<file path="config.mk">
export PLATFORM = ihp-sg13g2
export DESIGN_NAME = mod_updown_counter
export DESIGN_NICKNAME = d
export VERILOG_FILES = /design/src/rtl/mod_updown_counter.sv
export SDC_FILE = /design/constraint.sdc
export NUM_CORES = 1
export LEC_CHECK = 0
export ABC_AREA = 1
export BUFFER_PORTS_ARGS = -buffer_cell sg13g2_buf_2
export CAP_MARGIN = 20
export CORE_AREA = 20 20 83 86
export DETAILED_ROUTE_END_ITERATION = 8
export DIE_AREA = 0 0 103 106
export HOLD_SLACK_MARGIN = 0.12
export PLACE_DENSITY = 0.53
export SLEW_MARGIN = 20
export SYNTH_ARGS = -nofsm -noshare
export SYNTH_HDL_FRONTEND = slang
export SYNTH_SLANG_ARGS = --single-unit
</file>
<file path="constraint.sdc">
create_clock -name clk -period 1.3 [get_ports clk]
set_input_delay 0.13 -clock clk [delete_from_list [all_inputs] [get_ports clk]]
set_output_delay 0.13 -clock clk [all_outputs]
set_load 0.01 [all_outputs]
</file>
<file path="src/rtl/mod_updown_counter.sv">
// Modulo-N up/down counter with programmable step, wrap or saturate,
// and one-cycle carry/borrow/err pulses for cascading digit counters.
module mod_updown_counter #(
  parameter int WIDTH    = 4,
  parameter int MODULUS  = 10,
  parameter int SATURATE = 0
) (
  input  logic             clk,
  input  logic             rst,
  input  logic             en,
  input  logic             up,
  input  logic             load,
  input  logic [WIDTH-1:0] load_val,
  input  logic [WIDTH-1:0] step,
  output logic [WIDTH-1:0] count,
  output logic             carry,
  output logic             borrow,
  output logic             tc,
  output logic             err
);

  if (MODULUS < 2 || MODULUS > 2**WIDTH) begin : g_bad_modulus
    $error("mod_updown_counter: MODULUS out of range 2..2**WIDTH");
  end

  localparam logic [WIDTH:0]   MODW = (WIDTH+1)'(MODULUS);
  localparam logic [WIDTH-1:0] TOP  = WIDTH'(MODULUS - 1);

  logic [WIDTH:0]   cx;
  logic [WIDTH:0]   sx;
  logic [WIDTH:0]   lx;
  logic [WIDTH:0]   sum;
  logic [WIDTH-1:0] nxt;
  logic             c_nxt;
  logic             b_nxt;
  logic             e_nxt;

  // One extra bit so sum never truncates at 2**WIDTH.
  assign cx  = {1'b0, count};
  assign sx  = {1'b0, step};
  assign lx  = {1'b0, load_val};
  assign sum = cx + sx;

  always_comb begin
    nxt   = count;
    c_nxt = 1'b0;
    b_nxt = 1'b0;
    e_nxt = 1'b0;
    if (load) begin
      if (lx >= MODW) e_nxt = 1'b1;
      else            nxt   = load_val;
    end else if (en) begin
      if (sx >= MODW) begin
        e_nxt = 1'b1;
      end else if (up) begin
        if (sum >= MODW) begin
          c_nxt = 1'b1;
          nxt   = (SATURATE != 0) ? TOP
                                  : WIDTH'(sum - MODW);
        end else begin
          nxt = sum[WIDTH-1:0];
        end
      end else begin
        if (sx > cx) begin
          b_nxt = 1'b1;
          nxt   = (SATURATE != 0) ? '0
                                  : WIDTH'(cx + MODW - sx);
        end else begin
          nxt = count - step;
        end
      end
    end
  end

  always_ff @(posedge clk or posedge rst) begin
    if (rst) begin
      count  <= '0;
      carry  <= 1'b0;
      borrow <= 1'b0;
      err    <= 1'b0;
    end else begin
      count  <= nxt;
      carry  <= c_nxt;
      borrow <= b_nxt;
      err    <= e_nxt;
    end
  end

  assign tc = up ? (count == TOP) : (count == '0);

endmodule

</file>
<file path="ihp-sg13g2_excerpts/config.mk">
# Some lines of ihp-sg13g2/config.mk
# A value set with ?= is a default, which the design's own settings replace.
export DONT_USE_CELLS += \
sg13g2_lgcp_1 \
sg13g2_sighold \
sg13g2_slgcp_1 \
sg13g2_dfrbp_2
export IO_PLACER_V ?= Metal2
export IO_PLACER_H ?= Metal3
export MIN_ROUTING_LAYER    ?= Metal2
export MAX_ROUTING_LAYER    ?= Metal5
</file>
<file path="ihp-sg13g2_excerpts/tech.lef">
# Some lines of ihp-sg13g2/lef/sg13g2_tech.lef
LAYER Metal2
  TYPE ROUTING ;
  DIRECTION VERTICAL ;
  PITCH 0.48 ;
  WIDTH 0.20 ;
END Metal2
LAYER Metal3
  TYPE ROUTING ;
  DIRECTION HORIZONTAL ;
  PITCH 0.42 ;
  WIDTH 0.20 ;
END Metal3
LAYER Metal4
  TYPE ROUTING ;
  DIRECTION VERTICAL ;
  PITCH 0.48 ;
  WIDTH 0.20 ;
END Metal4
LAYER Metal5
  TYPE ROUTING ;
  DIRECTION HORIZONTAL ;
  PITCH 0.42 ;
  WIDTH 0.20 ;
END Metal5
# Some lines of ihp-sg13g2/lef/sg13g2_stdcell.lef
SITE CoreSite
  CLASS CORE ;
  SIZE 0.48 BY 3.78 ;
END CoreSite
</file>
<file path="ihp-sg13g2_excerpts/setRC.tcl">
# Some lines of ihp-sg13g2/setRC.tcl
# kohm/um and pF/um, for estimates until the routed wires are extracted.
set_layer_rc -layer Metal2 -resistance 2.53519E-03 -capacitance 1.69121E-04
set_layer_rc -layer Metal3 -resistance 1.54329E-03 -capacitance 1.82832E-04
set_layer_rc -layer Metal4 -resistance 6.31424E-04 -capacitance 1.66454E-04
set_layer_rc -layer Metal5 -resistance 6.84051E-04 -capacitance 8.57431E-05
set_wire_rc -signal -resistance 2.07259E-03 -capacitance 1.73072E-04
set_wire_rc -clock -resistance 2.48603E-03 -capacitance 1.44812E-04
</file>
<file path="ihp-sg13g2_excerpts/cells.lib">
/* An excerpt, not the whole library; the values are those that the flow read. It holds, for a
   selection of cell families, the type with the most instances after synthesis (run 1). It also
   covers part of the worst setup path after layout (run 1). Some of that path's arcs have their
   delay table, with only the index points near the path's slews and loads. Where several tables fit
   an arc's edges, the slowest sets its delay; tables that set no delay on this path are left out.
   Everything else is left out. */
/* ihp-sg13g2/lib/sg13g2_stdcell_typ_1p20V_25C.lib */
library (sg13g2_stdcell_typ_1p20V_25C) {
  delay_model : table_lookup;
  capacitive_load_unit (1,pf);
  leakage_power_unit : "1pW";
  time_unit : "1ns";
  voltage_unit : "1V";
  nom_temperature : 25;
  nom_voltage : 1.2;
  operating_conditions (sg13g2_stdcell_typ_1p20V_25C) {
    process : 1;
    temperature : 25;
    voltage : 1.2;
  }
  lu_table_template (TIMING_DELAY_7x7ds1) {
    variable_1 : input_net_transition;
    variable_2 : total_output_net_capacitance;
  }
  cell (sg13g2_a21oi_1) {
    area : 9.072;
    cell_leakage_power : 114.477;
    pin (Y) {
      direction : "output";
      function : "!((A1*A2)+B1)";
      timing () {
        related_pin : "A2";
        timing_sense : negative_unate;
        timing_type : combinational;
        cell_fall (TIMING_DELAY_7x7ds1) {
          index_1 ("0.0186, 0.0966");
          index_2 ("0.001, 0.0234");
          values ( \
            "0.0437264, 0.138243", \
            "0.0725252, 0.175583" \
          );
        }
      }
    }
    pin (A1) {
      direction : "input";
      capacitance : 0.00301392;
      rise_capacitance : 0.00298592;
      fall_capacitance : 0.00304192;
    }
    pin (A2) {
      direction : "input";
      capacitance : 0.00304949;
      rise_capacitance : 0.00309582;
      fall_capacitance : 0.00300316;
    }
    pin (B1) {
      direction : "input";
      capacitance : 0.00287829;
      rise_capacitance : 0.0029488;
      fall_capacitance : 0.00280779;
    }
  }
  cell (sg13g2_dfrbpq_2) {
    area : 50.8032;
    pin (Q) {
      direction : "output";
      function : "IQ";
      timing () {
        related_pin : "CLK";
        timing_sense : non_unate;
        timing_type : rising_edge;
        cell_rise (TIMING_DELAY_7x7ds1) {
          index_1 ("0.0186, 0.0966");
          index_2 ("0.001, 0.0468, 0.078");
          values ( \
            "0.167479, 0.239245, 0.282804", \
            "0.205028, 0.276785, 0.320311" \
          );
        }
      }
    }
    pin (CLK) {
      direction : "input";
      capacitance : 0.00277906;
      rise_capacitance : 0.00297907;
      fall_capacitance : 0.00254571;
    }
    pin (D) {
      direction : "input";
      capacitance : 0.00142328;
      rise_capacitance : 0.00141333;
      fall_capacitance : 0.00143324;
    }
    pin (RESET_B) {
      direction : "input";
      capacitance : 0.00513072;
      rise_capacitance : 0.00514108;
      fall_capacitance : 0.00512209;
    }
    ff (IQ,IQN) {
      clear : "RESET_B'";
      clocked_on : "CLK";
      next_state : "D";
    }
  }
  cell (sg13g2_inv_1) {
    area : 5.4432;
    cell_leakage_power : 63.0032;
    pin (Y) {
      direction : "output";
      function : "!(A)";
    }
    pin (A) {
      direction : "input";
      capacitance : 0.00286745;
      rise_capacitance : 0.0029192;
      fall_capacitance : 0.00281571;
    }
  }
  cell (sg13g2_nand2_1) {
    area : 7.2576;
    cell_leakage_power : 81.2456;
    pin (Y) {
      direction : "output";
      function : "!(A*B)";
    }
    pin (A) {
      direction : "input";
      capacitance : 0.00288593;
      rise_capacitance : 0.00292764;
      fall_capacitance : 0.00284422;
    }
    pin (B) {
      direction : "input";
      capacitance : 0.00297812;
      rise_capacitance : 0.00309603;
      fall_capacitance : 0.0028602;
    }
  }
  cell (sg13g2_nand2_2) {
    area : 10.8864;
    pin (Y) {
      direction : "output";
      function : "!(A*B)";
      timing () {
        related_pin : "B";
        timing_sense : negative_unate;
        timing_type : combinational;
        cell_rise (TIMING_DELAY_7x7ds1) {
          index_1 ("0.0186, 0.0966");
          index_2 ("0.001, 0.0468");
          values ( \
            "0.0246127, 0.0903247", \
            "0.0487727, 0.133504" \
          );
        }
      }
    }
    pin (A) {
      direction : "input";
      capacitance : 0.00559162;
      rise_capacitance : 0.00568422;
      fall_capacitance : 0.00549903;
    }
    pin (B) {
      direction : "input";
      capacitance : 0.00571313;
      rise_capacitance : 0.00595231;
      fall_capacitance : 0.00547395;
    }
  }
  cell (sg13g2_nor2_1) {
    area : 7.2576;
    cell_leakage_power : 82.9235;
    pin (Y) {
      direction : "output";
      function : "!(A+B)";
    }
    pin (A) {
      direction : "input";
      capacitance : 0.00304068;
      rise_capacitance : 0.00301218;
      fall_capacitance : 0.00306918;
    }
    pin (B) {
      direction : "input";
      capacitance : 0.00291906;
      rise_capacitance : 0.00299277;
      fall_capacitance : 0.00284534;
    }
  }
  cell (sg13g2_o21ai_1) {
    area : 9.072;
    pin (Y) {
      direction : "output";
      function : "!((A1+A2)*B1)";
      timing () {
        related_pin : "A1";
        timing_sense : negative_unate;
        timing_type : combinational;
        cell_rise (TIMING_DELAY_7x7ds1) {
          index_1 ("0.0186, 0.0966");
          index_2 ("0.001, 0.0234");
          values ( \
            "0.0668415, 0.223627", \
            "0.0953483, 0.256032" \
          );
        }
      }
    }
    pin (A1) {
      direction : "input";
      capacitance : 0.00337155;
      rise_capacitance : 0.00346418;
      fall_capacitance : 0.00327892;
    }
    pin (A2) {
      direction : "input";
      capacitance : 0.0033406;
      rise_capacitance : 0.00352754;
      fall_capacitance : 0.00315366;
    }
    pin (B1) {
      direction : "input";
      capacitance : 0.00320963;
      rise_capacitance : 0.00329962;
      fall_capacitance : 0.00311964;
    }
  }
  cell (sg13g2_xnor2_1) {
    area : 14.5152;
    cell_leakage_power : 194.767;
    pin (Y) {
      direction : "output";
      function : "!(A^B)";
      timing () {
        related_pin : "A";
        timing_sense : non_unate;
        timing_type : combinational;
        cell_rise (TIMING_DELAY_7x7ds1) {
          index_1 ("0.0186, 0.0966");
          index_2 ("0.001, 0.0234");
          values ( \
            "0.0543961, 0.186415", \
            "0.0819378, 0.218583" \
          );
        }
      }
    }
    pin (A) {
      direction : "input";
      capacitance : 0.00562179;
      rise_capacitance : 0.00565498;
      fall_capacitance : 0.0055886;
    }
    pin (B) {
      direction : "input";
      capacitance : 0.00508831;
      rise_capacitance : 0.00510961;
      fall_capacitance : 0.00506701;
    }
  }
  cell (sg13g2_xor2_1) {
    area : 14.5152;
    pin (X) {
      direction : "output";
      function : "(A^B)";
      timing () {
        related_pin : "B";
        timing_sense : positive_unate;
        timing_type : combinational;
        when : "!A";
        cell_rise (TIMING_DELAY_7x7ds1) {
          index_1 ("0.0186, 0.0966");
          index_2 ("0.001, 0.0234");
          values ( \
            "0.0748588, 0.203347", \
            "0.106176, 0.236836" \
          );
        }
      }
    }
    pin (A) {
      direction : "input";
      capacitance : 0.00574527;
      rise_capacitance : 0.00581365;
      fall_capacitance : 0.00567688;
    }
    pin (B) {
      direction : "input";
      capacitance : 0.00513561;
      rise_capacitance : 0.00521677;
      fall_capacitance : 0.00505445;
    }
  }
}
</file>
# The excerpt's cells in the synthesized netlist (run 1)
[synth_cell_usage] lib_cell="nand2_1" n=26 total_area_um2=188.7
[synth_cell_usage] lib_cell="inv_1" n=20 total_area_um2=108.9
[synth_cell_usage] lib_cell="a21oi_1" n=12 total_area_um2=108.9
[synth_cell_usage] lib_cell="nor2_1" n=11 total_area_um2=79.8
[synth_cell_usage] lib_cell="xnor2_1" n=8 total_area_um2=116.1
[synth_cell_usage] lib_cell="nand2_2" n=5 total_area_um2=54.4
[synth_cell_usage] lib_cell="o21ai_1" n=4 total_area_um2=36.3
[synth_cell_usage] lib_cell="xor2_1" n=2 total_area_um2=29.0
[synth_cell_usage] lib_cell="other types (10)" n=28 total_area_um2=546.1
[synth_cell_usage] lib_cell="all cells" n=116 total_area_um2=1268.2

# Cell delays on the worst setup path of the routed design (run 1)
# Loads are pin plus wire capacitance. Wire resistance can move a delay away from a plain table lookup.
[layout_path_start] path_kind="register to register" launch_clk_at_ns=0.1549
[layout_arcs] lib_cell="dfrbpq_2" pins="CLK -> Q" edges="rise -> rise" input_wire_delay_ns=0.0000 input_slew_ns=0.0556 fanout=4 load_pF=0.0221 cell_delay_ns=0.2183
[layout_arcs] lib_cell="xor2_1" pins="B -> X" edges="rise -> rise" input_wire_delay_ns=0.0000 input_slew_ns=0.0567 fanout=3 load_pF=0.0160 cell_delay_ns=0.1768
[layout_arcs] lib_cell="nand2_2" pins="B -> Y" edges="rise -> fall" input_wire_delay_ns=0.0001 input_slew_ns=0.1550 fanout=1 load_pF=0.0064 cell_delay_ns=0.0825
[layout_arcs] lib_cell="nand2_2" pins="A -> Y" edges="fall -> rise" input_wire_delay_ns=0.0001 input_slew_ns=0.0457 fanout=2 load_pF=0.0129 cell_delay_ns=0.0462
[layout_arcs] lib_cell="xnor2_1" pins="A -> Y" edges="rise -> rise" input_wire_delay_ns=0.0001 input_slew_ns=0.0433 fanout=2 load_pF=0.0148 cell_delay_ns=0.1454
[layout_arcs] lib_cell="nand2_2" pins="A -> Y" edges="rise -> fall" input_wire_delay_ns=0.0002 input_slew_ns=0.1489 fanout=2 load_pF=0.0110 cell_delay_ns=0.0867
[layout_arcs] lib_cell="nand2_2" pins="B -> Y" edges="fall -> rise" input_wire_delay_ns=0.0000 input_slew_ns=0.0637 fanout=2 load_pF=0.0098 cell_delay_ns=0.0533
[layout_arcs] lib_cell="nand2_2" pins="A -> Y" edges="rise -> fall" input_wire_delay_ns=0.0001 input_slew_ns=0.0404 fanout=3 load_pF=0.0130 cell_delay_ns=0.0616
[layout_arcs] lib_cell="nand2_2" pins="A -> Y" edges="fall -> rise" input_wire_delay_ns=0.0001 input_slew_ns=0.0586 fanout=2 load_pF=0.0139 cell_delay_ns=0.0521
[layout_arcs] lib_cell="nand2_2" pins="A -> Y" edges="rise -> fall" input_wire_delay_ns=0.0001 input_slew_ns=0.0468 fanout=1 load_pF=0.0077 cell_delay_ns=0.0511
[layout_arcs] lib_cell="o21ai_1" pins="A1 -> Y" edges="fall -> rise" input_wire_delay_ns=0.0001 input_slew_ns=0.0389 fanout=1 load_pF=0.0044 cell_delay_ns=0.0981
[layout_arcs] lib_cell="a21oi_1" pins="A2 -> Y" edges="rise -> fall" input_wire_delay_ns=0.0000 input_slew_ns=0.0798 fanout=1 load_pF=0.0020 cell_delay_ns=0.0709
[layout_path_end] arrival_ns=1.2987 required_ns=1.3433 setup_slack_ns=0.0446

==> results of run 1 <==
-- kinds of logic after synthesis --
kind of cell | Yosys count | synth area share
buffers and inverters | 21 | 0.0916
xor gates and xnor gates | 10 | 0.114
and+or+nand+nor | 59 | 0.378
DFF | 7 | 0.270
AOI/OAI and AO/OA | 19 | 0.146
-- final cells by class --
type,instances,share of cell area
inverter,21,0.0675
multi-input combinational,88,0.506
sequential,7,0.198
clock buffer,3,0.0156
clock inverter,1,0.00312
timing repair buffer,43,0.210
-- how the worst max path moves through the flow --
stage                     startpoint       end  slack [ns]
final                       count[1]  count[1]        0.04
after global routing        count[1]  count[1]       -0.06
after CTS                   count[1]  count[2]        0.01
after detailed placement    count[1]  count[2]       -0.04
after global placement      count[1]  count[2]       -0.03
after floorplan             count[1]  count[2]        0.05
-- layer usage --
layer   share of wire  vias up  global-route usage
Metal1              -      462                   -
Metal3           0.43       18              0.0635
Metal5              0        -                   0
Metal4          0.018        0                   0
Metal2           0.55      377               0.100
-- state kept, by name, summed over array words and instances (netlist names) --
name	flops
borrow	1
carry	1
count	4
err	1
-- layout by cell type (no fill, tap or decap) --
cell	n
nand2_1	16
inv_1	20
dfrbpq_1	5
nor4_1	1
nand2_2	15
xnor2_1	8
xor2_1	2
nor2b_1	2
inv_2	2
nor2_1	7
a22oi_1	1
and2_1	1
buf_1	21
dfrbpq_2	2
a21oi_1	9
nor3_2	1
buf_8	1
nand3_1	7
nor2_2	4
nand2b_1	3
nor3_1	2
a21oi_2	5
buf_2	24
o21ai_1	4
-- per-stage QoR --
stage | hold WS (ns) | util | instance area, sq um | worst slack [ns]
after global placement | 0.332 | 0.403 | 1520 | -0.0293
after CTS | 0.160 | 0.419 | 1580 | 0.0136
after floorplan | 0.242 | - | 1270 | 0.0493
after detailed placement | 0.327 | 0.403 | 1520 | -0.0368
final | 0.162 | 0.463 | 1750 | 0.0446
after global routing | 0.163 | 0.463 | 1750 | -0.0552
-- tightest hold or removal path, stage by stage --
cell      delay [ns]
buf_2           0.06
nand3_1         0.05
nand2b_1        0.05
-- timing repair --
action,in CTS,in global routing
setup buffers,2,11
setup endpoints to repair,1,3
gates cloned,0,0
pin swaps,3,17
resized for setup,2,21
-- power groups by stage --
stage / clock [W] / combinational [W] / sequential, W
final: 0.000100 / 0.000764 / 0.000366
after global routing: 0.000113 / 0.000850 / 0.000369
after CTS: 0.000101 / 0.000606 / 0.000360
after detailed placement: 0 / 0.000581 / 0.000364
after global placement: 0 / 0.000576 / 0.000364
after floorplan: 0 / 0.000381 / 0.000381
==> results.txt, run 1 <==
Status = complete, no violations
Slew HR = 0.916
Hold EP = err
All-Layer GR Usage = 0.0396
RD Place Congestion = 0.475
Synth Cell Area = 1270 sq um
Clock transition at path regs = 0.06 ns
Total negative slack = 0 ns
Area Overhead vs Synth = 37.8%
CTS tree = built
Fraction of layout instances using a drive strength above 1 = 0.331
Most common cell in the netlist = nand2_1
Highest Clock Rate = 797 MHz
Clock network power share = 0.081
Final hold viol count = 0
Max Root-Sink Buffers = 2
Multi-input logic area = 884 sq um
Hold Startpoint = en
Mapped Cells = 116
Top cells by area, synth = dfrbpq_1 27%, nand2_1 15%, xnor2_1 9.2%, inv_1 8.6%, a21oi_1 8.6%
Largest net degree at the start of global routing = 8
Via count = 857
HPWL Detailed = 2580 um
WL Metal4 = 58 um
Top cell type by total area after synthesis = dfrbpq_1
Internal Power = 0.000724 W
CP delay by family, top = simple AND/OR/NAND/NOR gates
Crit Path Max Fanout = 4
Seq/Total Area, Yosys = 0.270
Core area = 3770 sq um
VDD IR max = 4.11 mV
Avg WL per Cell = 19.8 um
Metal3 WL = 1400 um
Total power = 0.00123 W
Number of vias per cell = 5.26
Routed Antenna Nets = 0
WP data required = 1.34 ns
Slowest CP cell = dfrbpq_2
Detailed Route WL = 3230 um
RSZ-0062 raised after global routing = true
Maxcap violations = 0
Primary FF master, synth = dfrbpq_1
R2r startpoint = count[1]
FP Rows = 16
# Taps = 0
Setup violators final = 0
Worst-margin pin slew = 0.210 ns
Synth Register Bits = 7
Leakage = 131 nW
CP Cell Sequence = xor2_1 -> nand2_2 -> nand2_2 -> xnor2_1 -> nand2_2 -> nand2_2 -> nand2_2 -> nand2_2 -> nand2_2 -> o21ai_1 -> a21oi_1
Commonest cells post-synth = 26 x nand2_1, 20 x inv_1, 12 x a21oi_1
WS Path Type = reg -> reg
Sink Count = 7
DRT Pass-1 Iters = 4
CTS Hold Bufs = 0
Startpoint types = register
IO Pins = 21
# nets final = 177
Drt first-iter violations = 52
Register area = 347 sq um
Root buffer cell = buf_2
Combinational Power Share = 0.621
Post-synth cell types = 18
Worst Hold Class = in -> reg
Full die area = 10,900 sq um
Crit-path max cell delay = 0.22 ns
Register share of total power = 0.298
Net switching fraction of the power = 0.411
R2R setup slack = 0.04 ns
FILL cells = 260
Clock Latency Late Sink = 0.15 ns
Vias in the first global route = 801
Pins over their fanout limit = 0
Total CTS buffers = 3
CP endpoint kind = register
I/O Buffers = 20
Min-Delay Path Depth = 3
Placed insts = 146
Grt total ovfl = 0
Initial antenna violation count = 0
CP Depth = 11
Max Slew Vio Count = 0
NetSw = 0.000505 W
Min Tclk post-route = 1.26 ns
Syn Area/Cell = 10.9 sq um
Final Skew = 0.0116 ns
Initial Util = 0.336
Ys Warns = 1
WL Metal2 = 1770 um
Pwr dens = 704 nW/um^2
Finished Layout Cells = 163
Mapped Nets = 129
First-pass GRT wire length = 4740 um
Yosys top cell area share = 0.270
Max H-tree Level = 1
FF-to-FF End = count[1]
R2r worst-path depth = 11
Die Y = 106 um
Final period utilization = 0.966
Residual DRC count = 0
Worst Path Arrival = 1.30 ns
# diodes = 0
Die X-Extent = 103 um
Most frequent CP cell = nand2_2
CP Buf/Inv Count = 0
Note: power is estimated with default switching activity, not from simulation.
==> run 2: changes to the inputs <==
- ABC_AREA: 1 -> 0
- CTS_BUF_LIST: not set -> sg13g2_buf_8 sg13g2_buf_16
- PLACE_DENSITY: 0.53 -> 0.73
==> run 2 against run 1 <==
The run now ends with negative setup slack unresolved; clock-buffer cell count is the same; clock skew fell by 0.011 ns; die area is the same; sequential power is 1% lower; global-route usage rose by 3.3 points; core utilization grew 25 points; non-clock buffer count is 44 higher; setup slack worse by 0.14 ns; critical path type unchanged; critical endpoint unchanged.
==> results.txt, run 2 <==
Most common cell in the netlist = nor2_1
Ys Warns = 1
Grt total ovfl = 0
Hold EP = borrow
Post-synth cell types = 32
Compound-Gate Fraction of Synth Area = 0.255
Top reg by flops = count
I/O Buffers = 20
GR Layer Usage Metal2 = 0.199
R2r worst-path depth = 8
Area Overhead vs Synth = 35.8%
Max H-tree Level = 1
Main combinational cell family by area after synthesis = simple AND/OR/NAND/NOR gates
Largest net degree at the start of global routing = 9
# Taps = 0
R2r startpoint = count[2]
# nets final = 265
RD Place Congestion = 0.485
Most Crowded Layer GR = Metal2
CP Cell Sequence = nand2b_2 -> a21oi_1 -> nand3_1 -> mux2_1 -> nand4_1 -> xor2_1 -> nor3_2 -> nand3b_1
Slew HR = 0.921
Worst-margin pin slew = 0.198 ns
Die X-Extent = 103 um
GR Util Metal3 = 0.100
Worst Path Arrival = 1.39 ns
Initial antenna violation count = 0
FP Rows = 16
Max Root-Sink Buffers = 2
R2R setup slack = -0.09 ns
Failing checks = negative setup slack
IO Pins = 21
Top cells by area, synth = dfrbpq_1 17%, a21oi_1 7.7%, o21ai_1 7.7%, nor2_1 6.6%, mux2_1 5.5%
FF-to-FF End = count[1]
Final period utilization = 1.07
Final hold viol count = 0
Mapped Nets = 184
Full die area = 10,900 sq um
Worst Hold Class = in -> reg
Max Slew Vio Count = 0
Maxcap violations = 0
Clock transition at path regs = 0.02 ns
First-pass GRT wire length = 9040 um
Layout Utilization = 0.717
Total CTS buffers = 3
Avg WL per Cell = 21.9 um
Core area = 3770 sq um
Pins over their fanout limit = 0
Min-Delay Path Depth = 2
Metal4 GRT Util = 0.00644
Root buffer cell = buf_8
Slowest CP cell = dfrbpq_2
Seq/Total Area, Yosys = 0.172
Detailed Route WL = 5500 um
Via count = 1,514
Max reg flops = 4
RSZ-0062 raised after global routing = true
Synth Register Bits = 7
Vias in the first global route = 1,460
Final Skew = 0.000781 ns
Min Tclk post-route = 1.39 ns
WHS = 0.191 ns
CP delay by family, top = simple AND/OR/NAND/NOR gates
Setup ws final = -0.0913 ns
Sink Count = 7
# diodes = 0
Clock Latency Late Sink = 0.12 ns
Fraction of synthesized area in multiplexers = 0.0547
Mapped Cells = 171
Die Y = 106 um
Crit Path Max Fanout = 5
VDD IR max = 6.35 mV
Drt first-iter violations = 111
CTS Hold Bufs = 0
Number of vias per cell = 6.03
WS Path Type = reg -> reg
DRT Pass-1 Iters = 4
Total power = 0.00125 W
Post-synthesis xor/xnor area fraction = 0.0364
WP data required = 1.30 ns
Startpoint types = register
CP Launch Point = count[2]
Yosys top cell area share = 0.172
Fraction of layout instances using a drive strength above 1 = 0.203
CTS tree = built
Post-place setup slack = -0.193 ns
Commonest cells post-synth = 18 x nor2_1, 17 x a21oi_1, 17 x o21ai_1
HPWL Detailed = 4490 um
CP Buf/Inv Count = 0
Commonest cells after routing, fill and taps aside = 56 x buf_1, 27 x buf_2, 17 x o21ai_1, 17 x nor2_1, 16 x a21oi_1
Hold Startpoint = up
Simple-gate share of the synthesized area = 0.386
Residual DRC count = 0
Syn Area/Cell = 11.7 sq um
Crit-path max cell delay = 0.21 ns
Routed Antenna Nets = 0
Commonest non-fill, non-tap cell in the layout = buf_1
Top cell type by total area after synthesis = dfrbpq_1
Highest Clock Rate = 719 MHz
Leakage = 83.6 nW
Primary FF master, synth = dfrbpq_1
All-Layer GR Usage = 0.0724
Synth Cell Area = 1990 sq um
Status = finished with violations
CP endpoint kind = register
Setup violators final = 2
Pwr dens = 462 nW/um^2
Initial Util = 0.528
[run 2: where the power goes]
| part | switching [W] | internal (W) |
|---|---|---|
| combinational | 0.000352 | 0.000307 |
| sequential | 0.0000262 | 0.000335 |
| clock | 0.0000597 | 0.000171 |
| total | 0.000438 | 0.000813 |
[run 2: cell families after synthesis]
group / count (synthesis)
simple gates: 83
xor+xnor: 5
buf+inv: 20
flops: 7
compound gates: 50
mux: 6
[run 2: how the worst max path moves through the flow]
stage | end | slack (ns) | depth (start not counted)
2_1_floorplan | count[1] | 0.02 | 9
3_3_place_gp | count[1] | -0.11 | 9
3_5_place_dp | count[1] | -0.19 | 10
4_1_cts | count[1] | -0.09 | 9
5_1_grt | count[1] | -0.17 | 10
6_report | count[1] | -0.09 | 8
[run 2: timing repair]
action | in CTS | in global routing
setup buffers | 7 | 2
gates resized for setup | 9 | 8
pin swaps | 7 | 5
setup endpoints to repair | 4 | 4
[run 2: cell type report]
cell class              instances  area, sq um
clock buffers                   3         70.8
fillers                       200         1070
clock inverters                 1         5.44
multi-input cells             144         1490
repair buffers                 87          737
inverters                       9         50.8
flip-flops and latches          7          350
[run 2: metrics by stage]
step           cells  setup TNS, ns  instance area, sq um
6_report         251        -0.0996                  2710
5_1_grt          251         -0.361                  2710
4_1_cts          249        -0.0922                  2670
3_5_place_dp     239         -0.341                  2520
3_3_place_gp     238         -0.154                  2510
2_1_floorplan    171              0                  1990
[run 2: per-layer routing]
| layer | up-vias | routed length, um | part of all wire |
|---|---|---|---|
| Metal4 | 0 | 401 | 0.073 |
| Metal2 | 658 | 2910 | 0.53 |
| Metal3 | 75 | 2190 | 0.40 |
| Metal5 | - | 0 | 0 |
| Metal1 | 781 | - | - |
==> run 3: changes to the inputs <==
- clock period: 1.3 -> 1.5 ns (I/O delays scaled with it)
==> run 3 against run 2 <==
The flow now finishes without violations; core utilization decreased by 10 points; combinational power decreased by 29%; cell area decreased by 14%; critical path type unchanged; critical endpoint unchanged.
==> results.txt, run 3 (synthesis results as in run 2) <==
Startpoint types = register
Fraction of layout instances using a drive strength above 1 = 0.184
Total negative slack = 0 ns
RD Place Congestion = 0.478
Slew HR = 0.912
Most frequent CP cell = nand3_1
Final Skew = 0.00342 ns
RSZ-0062 raised after global routing = false
All-Layer GR Usage = 0.0637
CP Cell Sequence = nand2b_1 -> nand3_1 -> a21oi_1 -> mux2_1 -> nand4_1 -> xor2_1 -> nand3_1 -> nand3b_1
Post-place setup slack = 0.00808 ns
DRT Pass-1 Iters = 4
Die X-Extent = 103 um
Crit-path max cell delay = 0.27 ns
Max reg flops = 4
Root buffer cell = buf_8
Initial Util = 0.528
WS Path Type = reg -> reg
Worst Hold Class = in -> reg
CTS tree = built
Area Overhead vs Synth = 16.4%
Maxcap violations = 0
Clock transition at path regs = 0.02 ns
Total power = 0.000996 W
VDD IR max = 7.09 mV
Crit Path Max Fanout = 8
Residual DRC count = 0
Min Tclk post-route = 1.39 ns
Detailed Route WL = 4860 um
# nets final = 221
Total CTS buffers = 3
First-pass GRT wire length = 7970 um
Via count = 1,381
Top reg by flops = count
Max H-tree Level = 1
Max Root-Sink Buffers = 2
Routed Antenna Nets = 0
Clock Latency Late Sink = 0.12 ns
I/O Buffers = 20
Worst-margin pin slew = 0.220 ns
Drt first-iter violations = 118
WL Metal2 = 2450 um
WP data required = 1.50 ns
Post-DP Area = 2220 sq um
Commonest non-fill, non-tap cell in the layout = buf_2
Final hold viol count = 0
Setup ws final = 0.113 ns
Avg WL per Cell = 23.5 um
Max Slew Vio Count = 0
Highest Clock Rate = 721 MHz
Die Y = 106 um
Finished Layout Cells = 207
Core area = 3770 sq um
# Taps = 0
Setup violators final = 0
Metal3 WL = 2090 um
Vias in the first global route = 1,298
FILL cells = 230
Placed insts = 203
# diodes = 0
Final instance area = 2320 sq um
Number of vias per cell = 6.67
Worst Path Arrival = 1.39 ns
Leakage = 99.3 nW
Grt total ovfl = 0
CP endpoint kind = register
WL Metal4 = 323 um
FP Rows = 16
Full die area = 10,900 sq um
Largest net degree at the start of global routing = 9
IO Pins = 21
Final period utilization = 0.925
Slowest CP cell = dfrbpq_1
HPWL Detailed = 4030 um
Pins over their fanout limit = 0
Pwr dens = 430 nW/um^2
Initial antenna violation count = 0
Commonest cells after routing, fill and taps aside = 22 x buf_2, 19 x buf_1, 18 x nor2_1
Sink Count = 7
Status = complete, no violations
Post-CTS setup buffer count = 0
## run 3: critical path: cells and delay by family (launching register included)
family	cells	cell delay [ns]
DFF	1	0.27
muxes	1	0.14
xor gates and xnor gates	1	0.14
AOI/OAI and AO/OA	1	0.12
and+or+nand+nor	5	0.59
## run 3: final cells by class
| class | instances | area (sq um) | share of cell area |
|---|---|---|---|
| Sequential cell | 7 | 347 | 0.149 |
| Inverter | 9 | 50.8 | 0.0219 |
| Clock buffer | 3 | 70.8 | 0.0305 |
| Clock inverter | 1 | 5.44 | 0.00235 |
| Multi-Input combinational cell | 144 | 1470 | 0.634 |
| Timing Repair Buffer | 43 | 376 | 0.162 |
## run 3: routing by layer
metal | track usage | share of wire
Metal5 | 0 | 0
Metal3 | 0.0922 | 0.43
Metal4 | 0.00368 | 0.066
Metal2 | 0.171 | 0.50
## run 3: path summary, 6_finish.rpt
path                            depth (start not counted)     start  slack, ns       end
max in group asynchronous                               2       rst       1.10  count[2]
worst max-delay path                                    8  count[1]       0.11  count[1]
worst max register to register                          8  count[1]       0.11  count[1]
worst min register to register                          3  count[0]       0.50  count[0]
min in group asynchronous                               2       rst       0.38    borrow
worst min-delay path                                    2        up       0.20    borrow
## run 3: where the power goes
| part | internal, W | total [W] | switching, W |
|---|---|---|---|
| Sequential | 0.000287 | 0.000318 | 0.0000306 |
| Combinational | 0.000205 | 0.000471 | 0.000266 |
| Clock | 0.000149 | 0.000207 | 0.0000584 |
## run 3: through the flow
stage | hold WS (ns) | utilization
2_1_floorplan | 0.209 | -
3_3_place_gp | 0.331 | 0.588
3_5_place_dp | 0.329 | 0.588
4_1_cts | 0.198 | 0.609
5_1_grt | 0.205 | 0.614
6_report | 0.201 | 0.614
## run 3: what timing repair did
action                                  4_1_cts  5_1_grt
hold buffers                                  0        0
endpoints found under the hold margin         0        0
resized for setup                             0        7
endpoints found under the setup margin        0        2
